`src/rtl/conv_pkg.sv`:
```
// Shared types and constants for the convolution sequencer slice.
package conv_pkg;

  localparam int unsigned BANK_IDX_W = 3;

  localparam logic KMODE_3X3 = 1'b0;
  localparam logic KMODE_5X5 = 1'b1;

  typedef enum logic [3:0] {
    IDLE,
    IFMD_WAIT,
    IFMD_WR,
    KW_WAIT,
    KW_WR,
    CALC,
    DRAIN,
    READ,
    DONE
  } conv_state_t;

endpackage

```
`src/rtl/conv_drain_pipe.sv`:
```
// CALC-delay pipe driving the ofmd write-address advance, plus the DRAIN cycle counter.
module conv_drain_pipe #(
  parameter int unsigned POST_LAT = 3
) (
  input  logic clk,
  input  logic rst,
  input  logic calc_active,
  input  logic drain_active,
  output logic ofmd_wr_addr_en,
  output logic drain_last
);

  // The address advance taps CALC delayed max(POST_LAT-1,1) cycles; deeper taps are never observed.
  localparam int unsigned PIPE_W = (POST_LAT > 1) ? POST_LAT - 1 : 1;
  localparam logic [3:0] DRAIN_END = 4'(POST_LAT - 1);

  logic [PIPE_W-1:0] calc_pipe;
  logic [3:0]        drain_cnt;

  always_ff @(posedge clk or negedge rst) begin
    if (!rst) begin
      calc_pipe <= '0;
    end else begin
      calc_pipe[0] <= calc_active;
      for (int unsigned i = 1; i < PIPE_W; i++) begin
        calc_pipe[i] <= calc_pipe[i-1];
      end
    end
  end

  always_ff @(posedge clk or negedge rst) begin
    if (!rst) begin
      drain_cnt <= '0;
    end else if (drain_active && !drain_last) begin
      drain_cnt <= drain_cnt + 4'd1;
    end else begin
      drain_cnt <= '0;
    end
  end

  assign drain_last      = drain_active && (drain_cnt == DRAIN_END);
  assign ofmd_wr_addr_en = calc_pipe[PIPE_W-1];

endmodule

```
`src/rtl/conv_seq_ctrl.sv`:
```
// Top-level sequencer: ifmd/kernel bank loads, calc, drain and ofmd readout.
// Optional CONV_FRAME_LOOP_EN: DONE returns to IDLE after one cycle for back-to-back frames.
module conv_seq_ctrl
  import conv_pkg::*;
#(
  parameter int unsigned IFMD_BANKS = 2,
  parameter int unsigned KW_BANKS   = 4,
  parameter int unsigned POST_LAT   = 3
) (
  input  logic                  clk,
  input  logic                  rst,
  input  logic                  in_st_ifmd,
  input  logic                  ifmd_wr_done,
  input  logic                  in_st_kw,
  input  logic                  kw_is_5_5,
  input  logic                  kw_wr_done,
  input  logic                  calc_done,
  input  logic                  ofmd_rd_done,
  output logic [IFMD_BANKS-1:0] ifmd_ram_en,
  output logic [IFMD_BANKS-1:0] ifmd_wr,
  output logic [KW_BANKS-1:0]   kw_ram_en,
  output logic [KW_BANKS-1:0]   kw_wr,
  output logic [BANK_IDX_W-1:0] bank_idx,
  output logic                  is_5x5,
  output logic                  rd_enable,
  output logic                  ofmd_wr_addr_en,
  output logic                  ofmd_ram_en,
  output logic                  ofmd_rd_en,
  output logic                  out_st,
  output logic                  ifmd_wr_state,
  output logic                  kw_wr_state,
  output logic                  done
);

  localparam logic [BANK_IDX_W-1:0] IFMD_LAST = BANK_IDX_W'(IFMD_BANKS - 1);
  localparam logic [BANK_IDX_W-1:0] KW_LAST   = BANK_IDX_W'(KW_BANKS - 1);

  conv_state_t           state, next_state;
  logic [BANK_IDX_W-1:0] next_idx;
  logic                  next_5x5;
  logic                  drain_last;

  always_ff @(posedge clk or negedge rst) begin
    if (!rst) begin
      state    <= IDLE;
      bank_idx <= '0;
      is_5x5   <= KMODE_3X3;
      out_st   <= 1'b0;
    end else begin
      state    <= next_state;
      bank_idx <= next_idx;
      is_5x5   <= next_5x5;
      out_st   <= (next_state == READ) && (state != READ);
    end
  end

  // In WR states only the done input is examined, so a coincident start is dropped.
  always_comb begin
    next_state = state;
    next_idx   = bank_idx;
    next_5x5   = is_5x5;
    unique case (state)
      IDLE: begin
        if (in_st_ifmd) begin
          next_state = IFMD_WR;
          next_idx   = '0;
        end
      end
      IFMD_WAIT: begin
        if (in_st_ifmd) next_state = IFMD_WR;
      end
      IFMD_WR: begin
        if (ifmd_wr_done) begin
          if (bank_idx == IFMD_LAST) begin
            next_state = KW_WAIT;
            next_idx   = '0;
          end else begin
            next_state = IFMD_WAIT;
            next_idx   = bank_idx + 1'b1;
          end
        end
      end
      KW_WAIT: begin
        if (in_st_kw) begin
          next_state = KW_WR;
          if (bank_idx == '0) next_5x5 = kw_is_5_5 ? KMODE_5X5 : KMODE_3X3;
        end
      end
      KW_WR: begin
        if (kw_wr_done) begin
          if (bank_idx == KW_LAST) begin
            next_state = CALC;
          end else begin
            next_state = KW_WAIT;
            next_idx   = bank_idx + 1'b1;
          end
        end
      end
      CALC: begin
        if (calc_done) next_state = DRAIN;
      end
      DRAIN: begin
        if (drain_last) next_state = READ;
      end
      READ: begin
        if (ofmd_rd_done) next_state = DONE;
      end
      DONE: begin
`ifdef CONV_FRAME_LOOP_EN
        next_state = IDLE;
        next_idx   = '0;
`else
        next_state = DONE;
`endif
      end
      default: begin
        next_state = IDLE;
        next_idx   = '0;
      end
    endcase
  end

  always_comb begin
    ifmd_ram_en = '0;
    ifmd_wr     = '0;
    kw_ram_en   = '0;
    kw_wr       = '0;
    for (int unsigned i = 0; i < IFMD_BANKS; i++) begin
      ifmd_wr[i]     = (state == IFMD_WR) && (bank_idx == BANK_IDX_W'(i));
      ifmd_ram_en[i] = ifmd_wr[i] || (state == CALC);
    end
    for (int unsigned i = 0; i < KW_BANKS; i++) begin
      kw_wr[i]     = (state == KW_WR) && (bank_idx == BANK_IDX_W'(i));
      kw_ram_en[i] = kw_wr[i] || (state == CALC);
    end
  end

  assign rd_enable     = (state == CALC);
  assign ofmd_ram_en   = (state == CALC) || (state == DRAIN) || (state == READ);
  assign ofmd_rd_en    = (state == READ);
  assign ifmd_wr_state = (state == IFMD_WAIT) || (state == IFMD_WR);
  assign kw_wr_state   = (state == KW_WAIT) || (state == KW_WR);
  assign done          = (state == DONE);

  conv_drain_pipe #(
    .POST_LAT (POST_LAT)
  ) u_drain_pipe (
    .clk             (clk),
    .rst             (rst),
    .calc_active     (state == CALC),
    .drain_active    (state == DRAIN),
    .ofmd_wr_addr_en (ofmd_wr_addr_en),
    .drain_last      (drain_last)
  );

endmodule

```
`config.mk`:
```
export PLATFORM = ihp-sg13g2
export DESIGN_NAME = conv_seq_ctrl
export DESIGN_NICKNAME = d
export VERILOG_FILES = /design/src/rtl/conv_pkg.sv /design/src/rtl/conv_drain_pipe.sv /design/src/rtl/conv_seq_ctrl.sv
export SDC_FILE = /design/constraint.sdc
export NUM_CORES = 1
export LEC_CHECK = 0
export BUFFER_PORTS_ARGS = -buffer_cell sg13g2_buf_1
export CAP_MARGIN = 20
export CORE_AREA = 18 18 81 84
export CTS_BUF_LIST = sg13g2_buf_4
export CTS_CLUSTER_DIAMETER = 50
export DETAILED_ROUTE_END_ITERATION = 8
export DIE_AREA = 0 0 99 102
export GPL_ROUTABILITY_DRIVEN = 0
export GPL_TIMING_DRIVEN = 0
export MAX_ROUTING_LAYER = Metal4
export PLACE_DENSITY = 0.85
export SYNTH_ARGS = -nofsm -noshare
export SYNTH_HDL_FRONTEND = slang
export SYNTH_SLANG_ARGS = --single-unit
```
`constraint.sdc`:
```
create_clock -name clk -period 0.9 [get_ports clk]
set_input_delay 0.135 -clock clk [delete_from_list [all_inputs] [get_ports clk]]
set_output_delay 0.135 -clock clk [all_outputs]
set_load 0.05 [all_outputs]
```
==> run summary, run 1 <==
status - finished with violations
failing checks - setup timing
vias in the first global route - 1259
most frequent cells in the layout - buf_1 (56), buf_8 (27), o21ai_1 (15)
Mapped Area - 1834 um^2
count of cell types in the netlist - 23
Core Footprint - 4010 um^2
post-synthesis cell count - 130
tap cells - 0
port bufs - 32
worst skew pair latency - 0.18 ns
Crit Path Category - flop to primary output
total CTS buffers - 5
I/O pin cnt - 33
Root Buffer - buf_4
drt drc - 0
total global-route track usage - 0.1019
post-detailed-routing wire length - 7.261 mm
dpl hpwl - 3.176 mm
largest net degree at the start of global routing - 9
final setup fails - 29
Rel. slew slack - 0.8977
router iterations before antenna repair - 4
first-pass GRT wire length - 8.179 mm
routed vias - 1495
Starting Density - 0.4575
DP Worst Slack - -0.4203 ns
initial antenna violation count - 0
clock sinks - 15
worst-case clock skew - 0.009234 ns
pins over their fanout limit - 0
final total power - 0.004649 W
number of inserted diodes - 0
CP Launch Type - flop
setup TNS - -6.317 ns
setup slack after layout - -0.3162 ns
crit share post-route - 1.351
WP data required - 0.76 ns
WL per Instance - 30.77 um
final non-filler cell total - 236
flop and latch count out of synthesis - 15
LEAKAGE - 85.38 nW
DRT Metal2 WL - 3.750 mm
Ys Warns - 1
fmax - 822.2 MHz
unrepaired setup endpoints after global routing - true
most common cell after layout, fill and taps aside - buf_1
Critical Path AT - 1.08 ns
Die W - 99 um
final hold violation count - 0
Die H - 102 um
Clock Path Buffers - 2
syn nets - 139
Hold Crit Class - input pin to flop
row count - 17
WL Metal4 - 902 um
total global routing overflow - 0
Iter 0 DRT Violations - 145
Layout Utilization - 0.8597
Metal3 routed wirelength - 2.608 mm
dominant synthesized flop cell - dfrbpq_1
area grow syn2layout - 87.93%
placed cells - 169
maximum VDD drop - 13860 uV
Slew @ Worst Pin - 0.2564 ns
post-detailed-route count of antenna-violating nets - 0
syn avg cell area - 14.11 um^2
CTS clk-pin slew, worst paths - 0.04 ns
die area - 10100 um^2
CTS H-tree depth - 2
share of cells above drive strength 1 - 0.4280
Vias/cell - 6.335
fin. max-slew vios - 0
Crit Path Max Fanout - 5
Nets - 244
CTS tree - done
power per cell area - 1349 nW/um^2
Max-Cap Viols - 0
minimum clock period - 1.216 ns
post-synthesis sequential area ratio - 0.4006
crit end category - primary output
repair_timing:
action / CTS / global route
endpoints found under the setup margin: 28 / 28
setup buffers: 43 / 24
hold buffers: 0 / 0
pin swaps: 24 / 28
resized for setup: 90 / 30
where the power goes:
part | internal, W | switching, W
clock network | 0.000214 | 0.000186
registers | 0.00111 | 0.000119
logic | 0.00148 | 0.00155
total | 0.00280 | 0.00185
final timing paths:
check	startpoint	to	slack, ns	depth (start not counted)
min reg2reg	u_drain_pipe.calc_pipe[0]$_DFF_PN0_	u_drain_pipe.calc_pipe[1]$_DFF_PN0_	0.21	0
max in group asynchronous	rst	u_drain_pipe.drain_cnt[2]$_DFF_PN0_	0.25	3
max reg2reg	state[3]$_DFF_PN0_	bank_idx[1]$_DFFE_PN0P_	-0.28	10
min in group asynchronous	rst	bank_idx[0]$_DFFE_PN0P_	0.34	2
min	kw_is_5_5	is_5x5$_DFFE_PN0P_	0.16	2
max	state[2]$_DFF_PN0_	kw_ram_en[3]	-0.32	6
metal layers:
layer / up-vias / share of wire / GRT usage
Metal5: - / 0 / -
Metal4: 0 / 0.12 / 0.003291
Metal3: 131 / 0.36 / 0.09885
Metal2: 698 / 0.52 / 0.2045
Metal1: 666 / - / -
final cells by class:
| type | count | area, um^2 |
|---|---|---|
| Timing Repair Buffer | 100 | 1343 |
| Multi-Input combinational cell | 104 | 1129 |
| Sequential cell | 15 | 747.5 |
| Fill cell | 116 | 562.5 |
| Buffer | 4 | 94.35 |
| Clock buffer | 5 | 72.58 |
| Inverter | 5 | 45.36 |
| Clock inverter | 3 | 16.33 |
registers in the layout (all words and copies together), names as in the netlist:
| register | cells |
|---|---|
| state | 4 |
| bank_idx | 3 |
| out_st | 1 |
| u_drain_pipe.drain_cnt | 4 |
| is_5x5 | 1 |
| u_drain_pipe.calc_pipe | 2 |
worst max-delay path, stage by stage, from the launching register on:
cell,delay [ns]
dfrbpq_2,0.22
nor2b_2,0.14
buf_1,0.11
nand2_2,0.11
nor3_2,0.11
or2_2,0.12
buf_8,0.09
cells in the mapped netlist (3+ instances only):
cell type | instances | share of area
xor2_1 | 3 | 0.024
nand2b_1 | 8 | 0.040
dfrbpq_1 | 15 | 0.40
nor3_1 | 6 | 0.030
o21ai_1 | 15 | 0.074
or2_1 | 4 | 0.020
nor4_1 | 3 | 0.018
nand2_1 | 14 | 0.055
a21o_1 | 3 | 0.021
nor2_1 | 18 | 0.071
buf_8 | 4 | 0.051
inv_1 | 5 | 0.015
a22oi_1 | 3 | 0.018
nor2b_1 | 7 | 0.035
and2_1 | 6 | 0.030
a21oi_1 | 6 | 0.030
cells by family (layout without fill, tap and decap cells):
logic type | after synthesis | after routing | share of synthesized area
AND/OR/NAND/NOR | 71 | 71 | 0.3284
AO/OA/AOI/OAI | 28 | 28 | 0.1503
flip-flops | 15 | 15 | 0.4006
buffers and inverters | 11 | 117 | 0.07617
XOR/XNOR | 3 | 3 | 0.02374
multiplexers | 2 | 2 | 0.02077
metrics by stage:
step | hold slack (ns) | cell area, um^2
floorplan | 0.1836 | 1911
global placement | 0.1854 | 2143
detailed placement | 0.1892 | 2194
CTS | 0.1617 | 3104
global route | 0.1630 | 3447
finish | 0.1586 | 3447
(Power assumes the default switching activity.)
==> run 2, diff against run 1 <==
--- a/config.mk
+++ b/config.mk
@@ -5,7 +5,7 @@
 export SDC_FILE = /design/constraint.sdc
 export NUM_CORES = 1
 export LEC_CHECK = 0
-export BUFFER_PORTS_ARGS = -buffer_cell sg13g2_buf_1
+export BUFFER_PORTS_ARGS = -buffer_cell sg13g2_buf_4
 export CAP_MARGIN = 20
 export CORE_AREA = 18 18 81 84
 export CTS_BUF_LIST = sg13g2_buf_4
==> run 2 against run 1 <==
Compared with the run above: critical path type is now flop to flop; cell area rose by 0.26%; critical endpoint is now bank_idx[1]$_DFFE_PN0P_; via count is 7.2% lower; clock skew shrank 0.0036 ns; total power grew 0.64%; register-to-register slack got worse by 0.07 ns; the run still ends with setup timing unresolved; die area unchanged; sequential power about the same; largest power group unchanged.
==> run summary, run 2 (same netlist as run 1, synthesis figures left out) <==
WP data required - 0.97 ns (was 0.76 ns)
total global routing overflow - 0 (unchanged)
hold_sp - kw_is_5_5 (unchanged)
pins over their fanout limit - 0 (unchanged)
Switching Share - 0.3883 (was 0.3982)
# hold bufs at CTS - 0 (unchanged)
I/O pin cnt - 33 (unchanged)
fmax - 798.3 MHz (was 822.2 MHz)
Rel. slew slack - 0.8897 (was 0.8977)
Crit Reg-Reg Endpoint - bank_idx[1]$_DFFE_PN0P_ (unchanged)
Core Footprint - 4010 um^2 (unchanged)
biggest regs - state: 4 flops, u_drain_pipe.drain_cnt: 4 flops, bank_idx: 3 flops (unchanged)
maximum VDD drop - 9908 uV (was 13860 uV)
dpl hpwl - 3.319 mm (was 3.176 mm)
Slew @ Worst Pin - 0.2766 ns (was 0.2564 ns)
CP Launch Type - flop (unchanged)
WL per Instance - 30.46 um (was 30.77 um)
die area - 10100 um^2 (unchanged)
setup slack after layout - -0.3527 ns (was -0.3162 ns)
status - finished with violations (unchanged)
CTS clk-pin slew, worst paths - 0.04 ns (about the same)
Die H - 102 um (unchanged)
number of inserted diodes - 0 (unchanged)
Crit Path Max Fanout - 4 (was 5)
Reg2Reg Setup Slack - -0.35 ns (was -0.28 ns)
total global-route track usage - 0.1161 (was 0.1019)
fillers - 123 (was 116)
final hold violation count - 0 (unchanged)
initial antenna violation count - 0 (unchanged)
share of cells above drive strength 1 - 0.4779 (was 0.4280)
drt drc - 0 (unchanged)
CTS H-tree depth - 2 (unchanged)
CP Buf/Inv Count - 4 (was 2)
final non-filler cell total - 226 (was 236)
vias in the first global route - 1329 (was 1259)
Die W - 99 um (unchanged)
register share of total power - 0.262 (was 0.263)
Starting Density - 0.4575 (unchanged)
post-detailed-route count of antenna-violating nets - 0 (unchanged)
final setup fails - 26 (was 29)
unrepaired setup endpoints after global routing - true (unchanged)
row count - 17 (unchanged)
Iter 0 DRT Violations - 207 (was 145)
Hold WS - 0.1458 ns (was 0.1586 ns)
area grow syn2layout - 88.43% (was 87.93%)
Hold Path Sink - is_5x5$_DFFE_PN0P_ (unchanged)
Nets - 234 (was 244)
tap cells - 0 (unchanged)
clock sinks - 15 (unchanged)
Max stage delay on crit path - 0.21 ns (was 0.22 ns)
most used cell, CP - buf_16
Net Switching - 0.001817 W (was 0.001851 W)
minimum clock period - 1.253 ns (was 1.216 ns)
CTS tree - done (unchanged)
post-detailed-routing wire length - 6.883 mm (was 7.261 mm)
failing checks - setup timing (unchanged)
placed cells - 169 (unchanged)
power per cell area - 1354 nW/um^2 (was 1349 nW/um^2)
Critical Path AT - 1.33 ns (was 1.08 ns)
largest net degree at the start of global routing - 9 (unchanged)
power share of the clock group - 0.084 (was 0.086)
worst-case clock skew - 0.005663 ns (was 0.009234 ns)
routed vias - 1388 (was 1495)
most common cell after layout, fill and taps aside - buf_1 (unchanged)
router iterations before antenna repair - 4 (unchanged)
port bufs - 32 (unchanged)
crit-path cells - buf_8, buf_16, buf_4, buf_16, nor2b_2, o21ai_1, a22oi_1, and3_1, a21o_1 (was nor2b_2, buf_1, nand2_2, nor3_2, or2_2, buf_8)
worst reg-to-reg path cell count - 9 (was 10)
LEAKAGE - 83.52 nW (was 85.38 nW)
hold path cells - 2 (unchanged)
worst r2r src - state[3]$_DFF_PN0_ (unchanged)
Vias/cell - 6.142 (was 6.335)
first-pass GRT wire length - 9.100 mm (was 8.179 mm)
Clock Path Buffers - 2 (unchanged)
Crit Path Category - flop to flop (was flop to primary output)
most frequent cells in the layout - buf_1 (36), buf_4 (27), buf_8 (18) (was buf_1 (56), buf_8 (27), o21ai_1 (15))
CP delay by family, top - compound AO/OA/AOI/OAI gates (was simple AND/OR/NAND/NOR gates)
crit end category - flop (was primary output)
Combinational Power Share - 0.654 (was 0.651)
worst skew pair latency - 0.19 ns (was 0.18 ns)
fin. max-slew vios - 0 (unchanged)
Hold Crit Class - input pin to flop (unchanged)
Max-Cap Viols - 0 (unchanged)
Power Internal - 0.002862 W (was 0.002798 W)
Slowest-stage cell, CP - dfrbpq_2 (unchanged)
Root Buffer - buf_4 (unchanged)
total CTS buffers - 5 (unchanged)
crit share post-route - 1.392 (was 1.351)
==> run 2: changes by cell type in the layout (fill, tap and decap cells not counted), moves of 2 or more <==
cell    change
buf_16      +3
buf_1      -20
nor2_2      -4
buf_4      +18
buf_8       -9
nor2_1      +4
buf_2       -2
==> run 2: worst max-delay path by stage <==
stage / cells after the start / start / endpoint / slack (ns)
floorplan: 4 / state[2]$_DFF_PN0_ / kw_ram_en[3] / -0.19
global placement: 8 / state[3]$_DFF_PN0_ / kw_ram_en[3] / -0.15
detailed placement: 9 / state[3]$_DFF_PN0_ / kw_ram_en[2] / -0.32
CTS: 7 / state[3]$_DFF_PN0_ / ifmd_ram_en[0] / -0.23
global route: 9 / state[3]$_DFF_PN0_ / bank_idx[1]$_DFFE_PN0P_ / -0.41
finish: 9 / state[3]$_DFF_PN0_ / bank_idx[1]$_DFFE_PN0P_ / -0.35
==> run 2: layout make-up <==
class | instances | area, um^2 | area share
multi-input combinational | 104 | 1116 | 0.3228
inverter | 5 | 45.36 | 0.01312
sequential | 15 | 747.5 | 0.2163
clock inverter | 3 | 16.33 | 0.004724
buffer | 5 | 117.9 | 0.03412
timing repair buffer | 89 | 1341 | 0.3879
clock buffer | 5 | 72.58 | 0.02100
==> run 2: what timing repair did <==
action | CTS | global route
setup buffers | 42 | 19
setup endpoints to repair | 28 | 27
pin swaps | 21 | 20
endpoints found under the hold margin | 0 | 0
gates resized for setup | 50 | 27
==> run 2: per-layer routing <==
| layer | wire length [um] | vias to the layer above | part of all wire | track usage |
|---|---|---|---|---|
| Metal4 | 1227 | 0 | 0.18 | 0.008933 |
| Metal3 | 2623 | 128 | 0.38 | 0.1115 |
| Metal1 | - | 644 | - | - |
| Metal2 | 3032 | 616 | 0.44 | 0.2290 |
| Metal5 | 0 | - | 0 | - |
==> run 2: per-stage QoR <==
| stage | TNS [ns] | power, W | utilization | worst slack [ns] | area (um^2) |
|---|---|---|---|---|---|
| final | -6.070 | 0.004679 | 0.8620 | -0.3527 | 3456 |
| after floorplan | -1.418 | 0.002484 | - | -0.1911 | 1911 |
| after CTS | -4.225 | 0.004162 | 0.7905 | -0.2287 | 3170 |
| after global routing | -7.801 | 0.004900 | 0.8620 | -0.4141 | 3456 |
| after global placement | -1.307 | 0.002969 | 0.5923 | -0.1523 | 2375 |
| after detailed placement | -4.302 | 0.003041 | 0.6050 | -0.3167 | 2426 |
==> run 2: power groups by stage <==
stage | logic [W] | registers [W] | clock network, W
final | 0.00306 | 0.00123 | 0.000393
after global routing | 0.00323 | 0.00124 | 0.000434
after CTS | 0.00256 | 0.00121 | 0.000396
after detailed placement | 0.00182 | 0.00122 | 0
after global placement | 0.00175 | 0.00122 | 0
after floorplan | 0.00120 | 0.00129 | 0
==> run 3, diff against run 2 <==
--- a/config.mk
+++ b/config.mk
@@ -16,6 +16,7 @@
 export GPL_TIMING_DRIVEN = 0
 export MAX_ROUTING_LAYER = Metal4
 export PLACE_DENSITY = 0.85
+export REMOVE_ABC_BUFFERS = 1
 export SYNTH_ARGS = -nofsm -noshare
 export SYNTH_HDL_FRONTEND = slang
 export SYNTH_SLANG_ARGS = --single-unit
==> run 3 against run 2 <==
Compared with the run above: the run still ends with setup timing unresolved; sequential share of layout area rose by 2.1 points; sequential power barely moved; clock skew rose by 0.0030 ns; cell area shrank 8.7%; combinational power fell by 15%; highest routed layer unchanged.
==> run summary, run 3 (same netlist as run 1, synthesis figures left out) <==
most frequent cells in the layout - buf_1 (39), buf_4 (29), buf_8 (19) (was buf_1 (36), buf_4 (27), buf_8 (18))
worst-case clock skew - 0.008671 ns (was 0.005663 ns)
LEAKAGE - 89.69 nW (was 83.52 nW)
hold path cells - 2 (unchanged)
Metal3 routed wirelength - 2.166 mm (was 2.623 mm)
Starting Density - 0.4575 (unchanged)
final non-filler cell total - 223 (was 226)
Die H - 102 um (unchanged)
share of cells above drive strength 1 - 0.4350 (was 0.4779)
largest net degree at the start of global routing - 9 (unchanged)
Hold Crit Class - input pin to flop (unchanged)
Power Internal - 0.002518 W (was 0.002862 W)
WL Metal4 - 809 um (was 1.227 mm)
vias in the first global route - 1217 (was 1329)
# hold bufs at CTS - 0 (unchanged)
fillers - 161 (was 123)
status - finished with violations (unchanged)
post-detailed-routing wire length - 6.222 mm (was 6.883 mm)
final setup fails - 24 (was 26)
crit end category - primary output (was flop)
register share of total power - 0.290 (was 0.262)
total global-route track usage - 0.1132 (was 0.1161)
power share of the clock group - 0.091 (was 0.084)
Clock Path Buffers - 2 (unchanged)
port bufs - 32 (unchanged)
CP Launch Type - flop (unchanged)
row count - 17 (unchanged)
total global routing overflow - 0 (unchanged)
routed vias - 1386 (was 1388)
die area - 10100 um^2 (unchanged)
WP data required - 0.76 ns (was 0.97 ns)
setup slack after layout - -0.3108 ns (was -0.3527 ns)
Root Buffer - buf_4 (unchanged)
worst reg-to-reg path cell count - 8 (was 9)
Crit Path Max Fanout - 8 (was 4)
dpl hpwl - 3.407 mm (was 3.319 mm)
Nets - 233 (was 234)
Net Switching - 0.001665 W (was 0.001817 W)
Combinational Power Share - 0.619 (was 0.654)
Slew @ Worst Pin - 0.2510 ns (was 0.2766 ns)
I/O pin cnt - 33 (unchanged)
total CTS buffers - 5 (unchanged)
minimum clock period - 1.211 ns (was 1.253 ns)
Max-Cap Viols - 0 (unchanged)
fmax - 825.9 MHz (was 798.3 MHz)
maximum VDD drop - 10680 uV (was 9908 uV)
unrepaired setup endpoints after global routing - true (unchanged)
Crit Path Category - flop to primary output (was flop to flop)
initial antenna violation count - 0 (unchanged)
failing checks - setup timing (unchanged)
Switching Share - 0.3980 (was 0.3883)
DRT Metal2 WL - 3.245 mm (was 3.032 mm)
final hold violation count - 0 (unchanged)
post-detailed-route count of antenna-violating nets - 0 (unchanged)
worst skew pair latency - 0.19 ns (about the same)
first-pass GRT wire length - 8.719 mm (was 9.100 mm)
area grow syn2layout - 72.01% (was 88.43%)
pins over their fanout limit - 0 (unchanged)
biggest regs - state: 4 flops, u_drain_pipe.drain_cnt: 4 flops, bank_idx: 3 flops (unchanged)
tap cells - 0 (unchanged)
WL per Instance - 27.90 um (was 30.46 um)
Core Footprint - 4010 um^2 (unchanged)
drt drc - 0 (unchanged)
clock sinks - 15 (unchanged)
placed cells - 167 (was 169)
CTS tree - done (unchanged)
Vias/cell - 6.215 (was 6.142)
power per cell area - 1326 nW/um^2 (was 1354 nW/um^2)
Critical Path AT - 1.08 ns (was 1.33 ns)
crit share post-route - 1.345 (was 1.392)
Iter 0 DRT Violations - 143 (was 207)
most common cell after layout, fill and taps aside - buf_1 (unchanged)
setup TNS - -5.351 ns (was -6.070 ns)
router iterations before antenna repair - 4 (unchanged)
CTS H-tree depth - 2 (unchanged)
number of inserted diodes - 0 (unchanged)
fin. max-slew vios - 0 (unchanged)
Rel. slew slack - 0.8999 (was 0.8897)
Die W - 99 um (unchanged)
CTS clk-pin slew, worst paths - 0.04 ns (about the same)
run 3: changes by cell type in the layout (fill, tap and decap cells not counted), moves of 2 or more:
| cell | before | now |
|---|---|---|
| nor4_2 | 3 | 1 |
| inv_1 | 6 | 4 |
| nor4_1 | 0 | 2 |
| buf_4 | 27 | 29 |
| buf_1 | 36 | 39 |
| buf_16 | 8 | 1 |
run 3: path summary, 6_finish.rpt:
kind	from	end	slack, ns
worst min-delay path	kw_is_5_5	is_5x5$_DFFE_PN0P_	0.14
min in group asynchronous	rst	bank_idx[1]$_DFFE_PN0P_	0.36
worst min register to register	u_drain_pipe.calc_pipe[0]$_DFF_PN0_	u_drain_pipe.calc_pipe[1]$_DFF_PN0_	0.21
worst max register to register	state[0]$_DFF_PN0_	bank_idx[1]$_DFFE_PN0P_	-0.29
worst max-delay path	state[0]$_DFF_PN0_	kw_wr[2]	-0.31
max in group asynchronous	rst	u_drain_pipe.drain_cnt[2]$_DFF_PN0_	0.47
run 3: routing by layer:
metal / vias to the layer above / share of wire / global-route usage
Metal1: 636 / - / -
Metal3: 113 / 0.35 / 0.09959
Metal4: 0 / 0.13 / 0.003291
Metal2: 637 / 0.52 / 0.2402
Metal5: - / 0 / -
run 3: cell type report:
class | count | area [um^2] | area share
timing repair buffer | 93 | 1216 | 0.3853
multi-input combinational | 104 | 1076 | 0.3410
clock inverter | 1 | 5.443 | 0.001725
inverter | 5 | 38.10 | 0.01208
clock buffer | 5 | 72.58 | 0.02300
sequential | 15 | 747.5 | 0.2369
run 3: critical path: stages, from the launching register on:
cell	delay, ns
dfrbpq_2	0.21
buf_4	0.10
nor2_2	0.10
and2_2	0.13
and3_1	0.13
buf_2	0.10
buf_8	0.10
run 3: through the flow:
| step | worst slack, ns | power, W | instance area (um^2) | util | hold slack, ns |
|---|---|---|---|---|---|
| 3_5_place_dp | -0.5664 | 0.002873 | 2266 | 0.5652 | 0.1942 |
| 5_1_grt | -0.3679 | 0.004390 | 3155 | 0.7869 | 0.1376 |
| 3_3_place_gp | -0.3497 | 0.002757 | 2186 | 0.5452 | 0.1882 |
| 6_report | -0.3108 | 0.004183 | 3155 | 0.7869 | 0.1409 |
| 2_1_floorplan | -0.7078 | 0.002276 | 1722 | - | 0.1836 |
| 4_1_cts | -0.2476 | 0.003729 | 2899 | 0.7231 | 0.1388 |
run 3: power groups by stage:
stage	Clock, W	Sequential (W)	Combinational [W]
after global routing	0.000419	0.00123	0.00274
final	0.000379	0.00121	0.00259
after CTS	0.000372	0.00120	0.00216
after floorplan	0	0.00131	0.000964
after global placement	0	0.00127	0.00149
after detailed placement	0	0.00115	0.00172
run 3: timing repair:
action | CTS | global route
setup buffers | 31 | 28
setup endpoints to repair | 29 | 31
cloned | 0 | 0
pin swaps | 13 | 13
resized for setup | 62 | 25
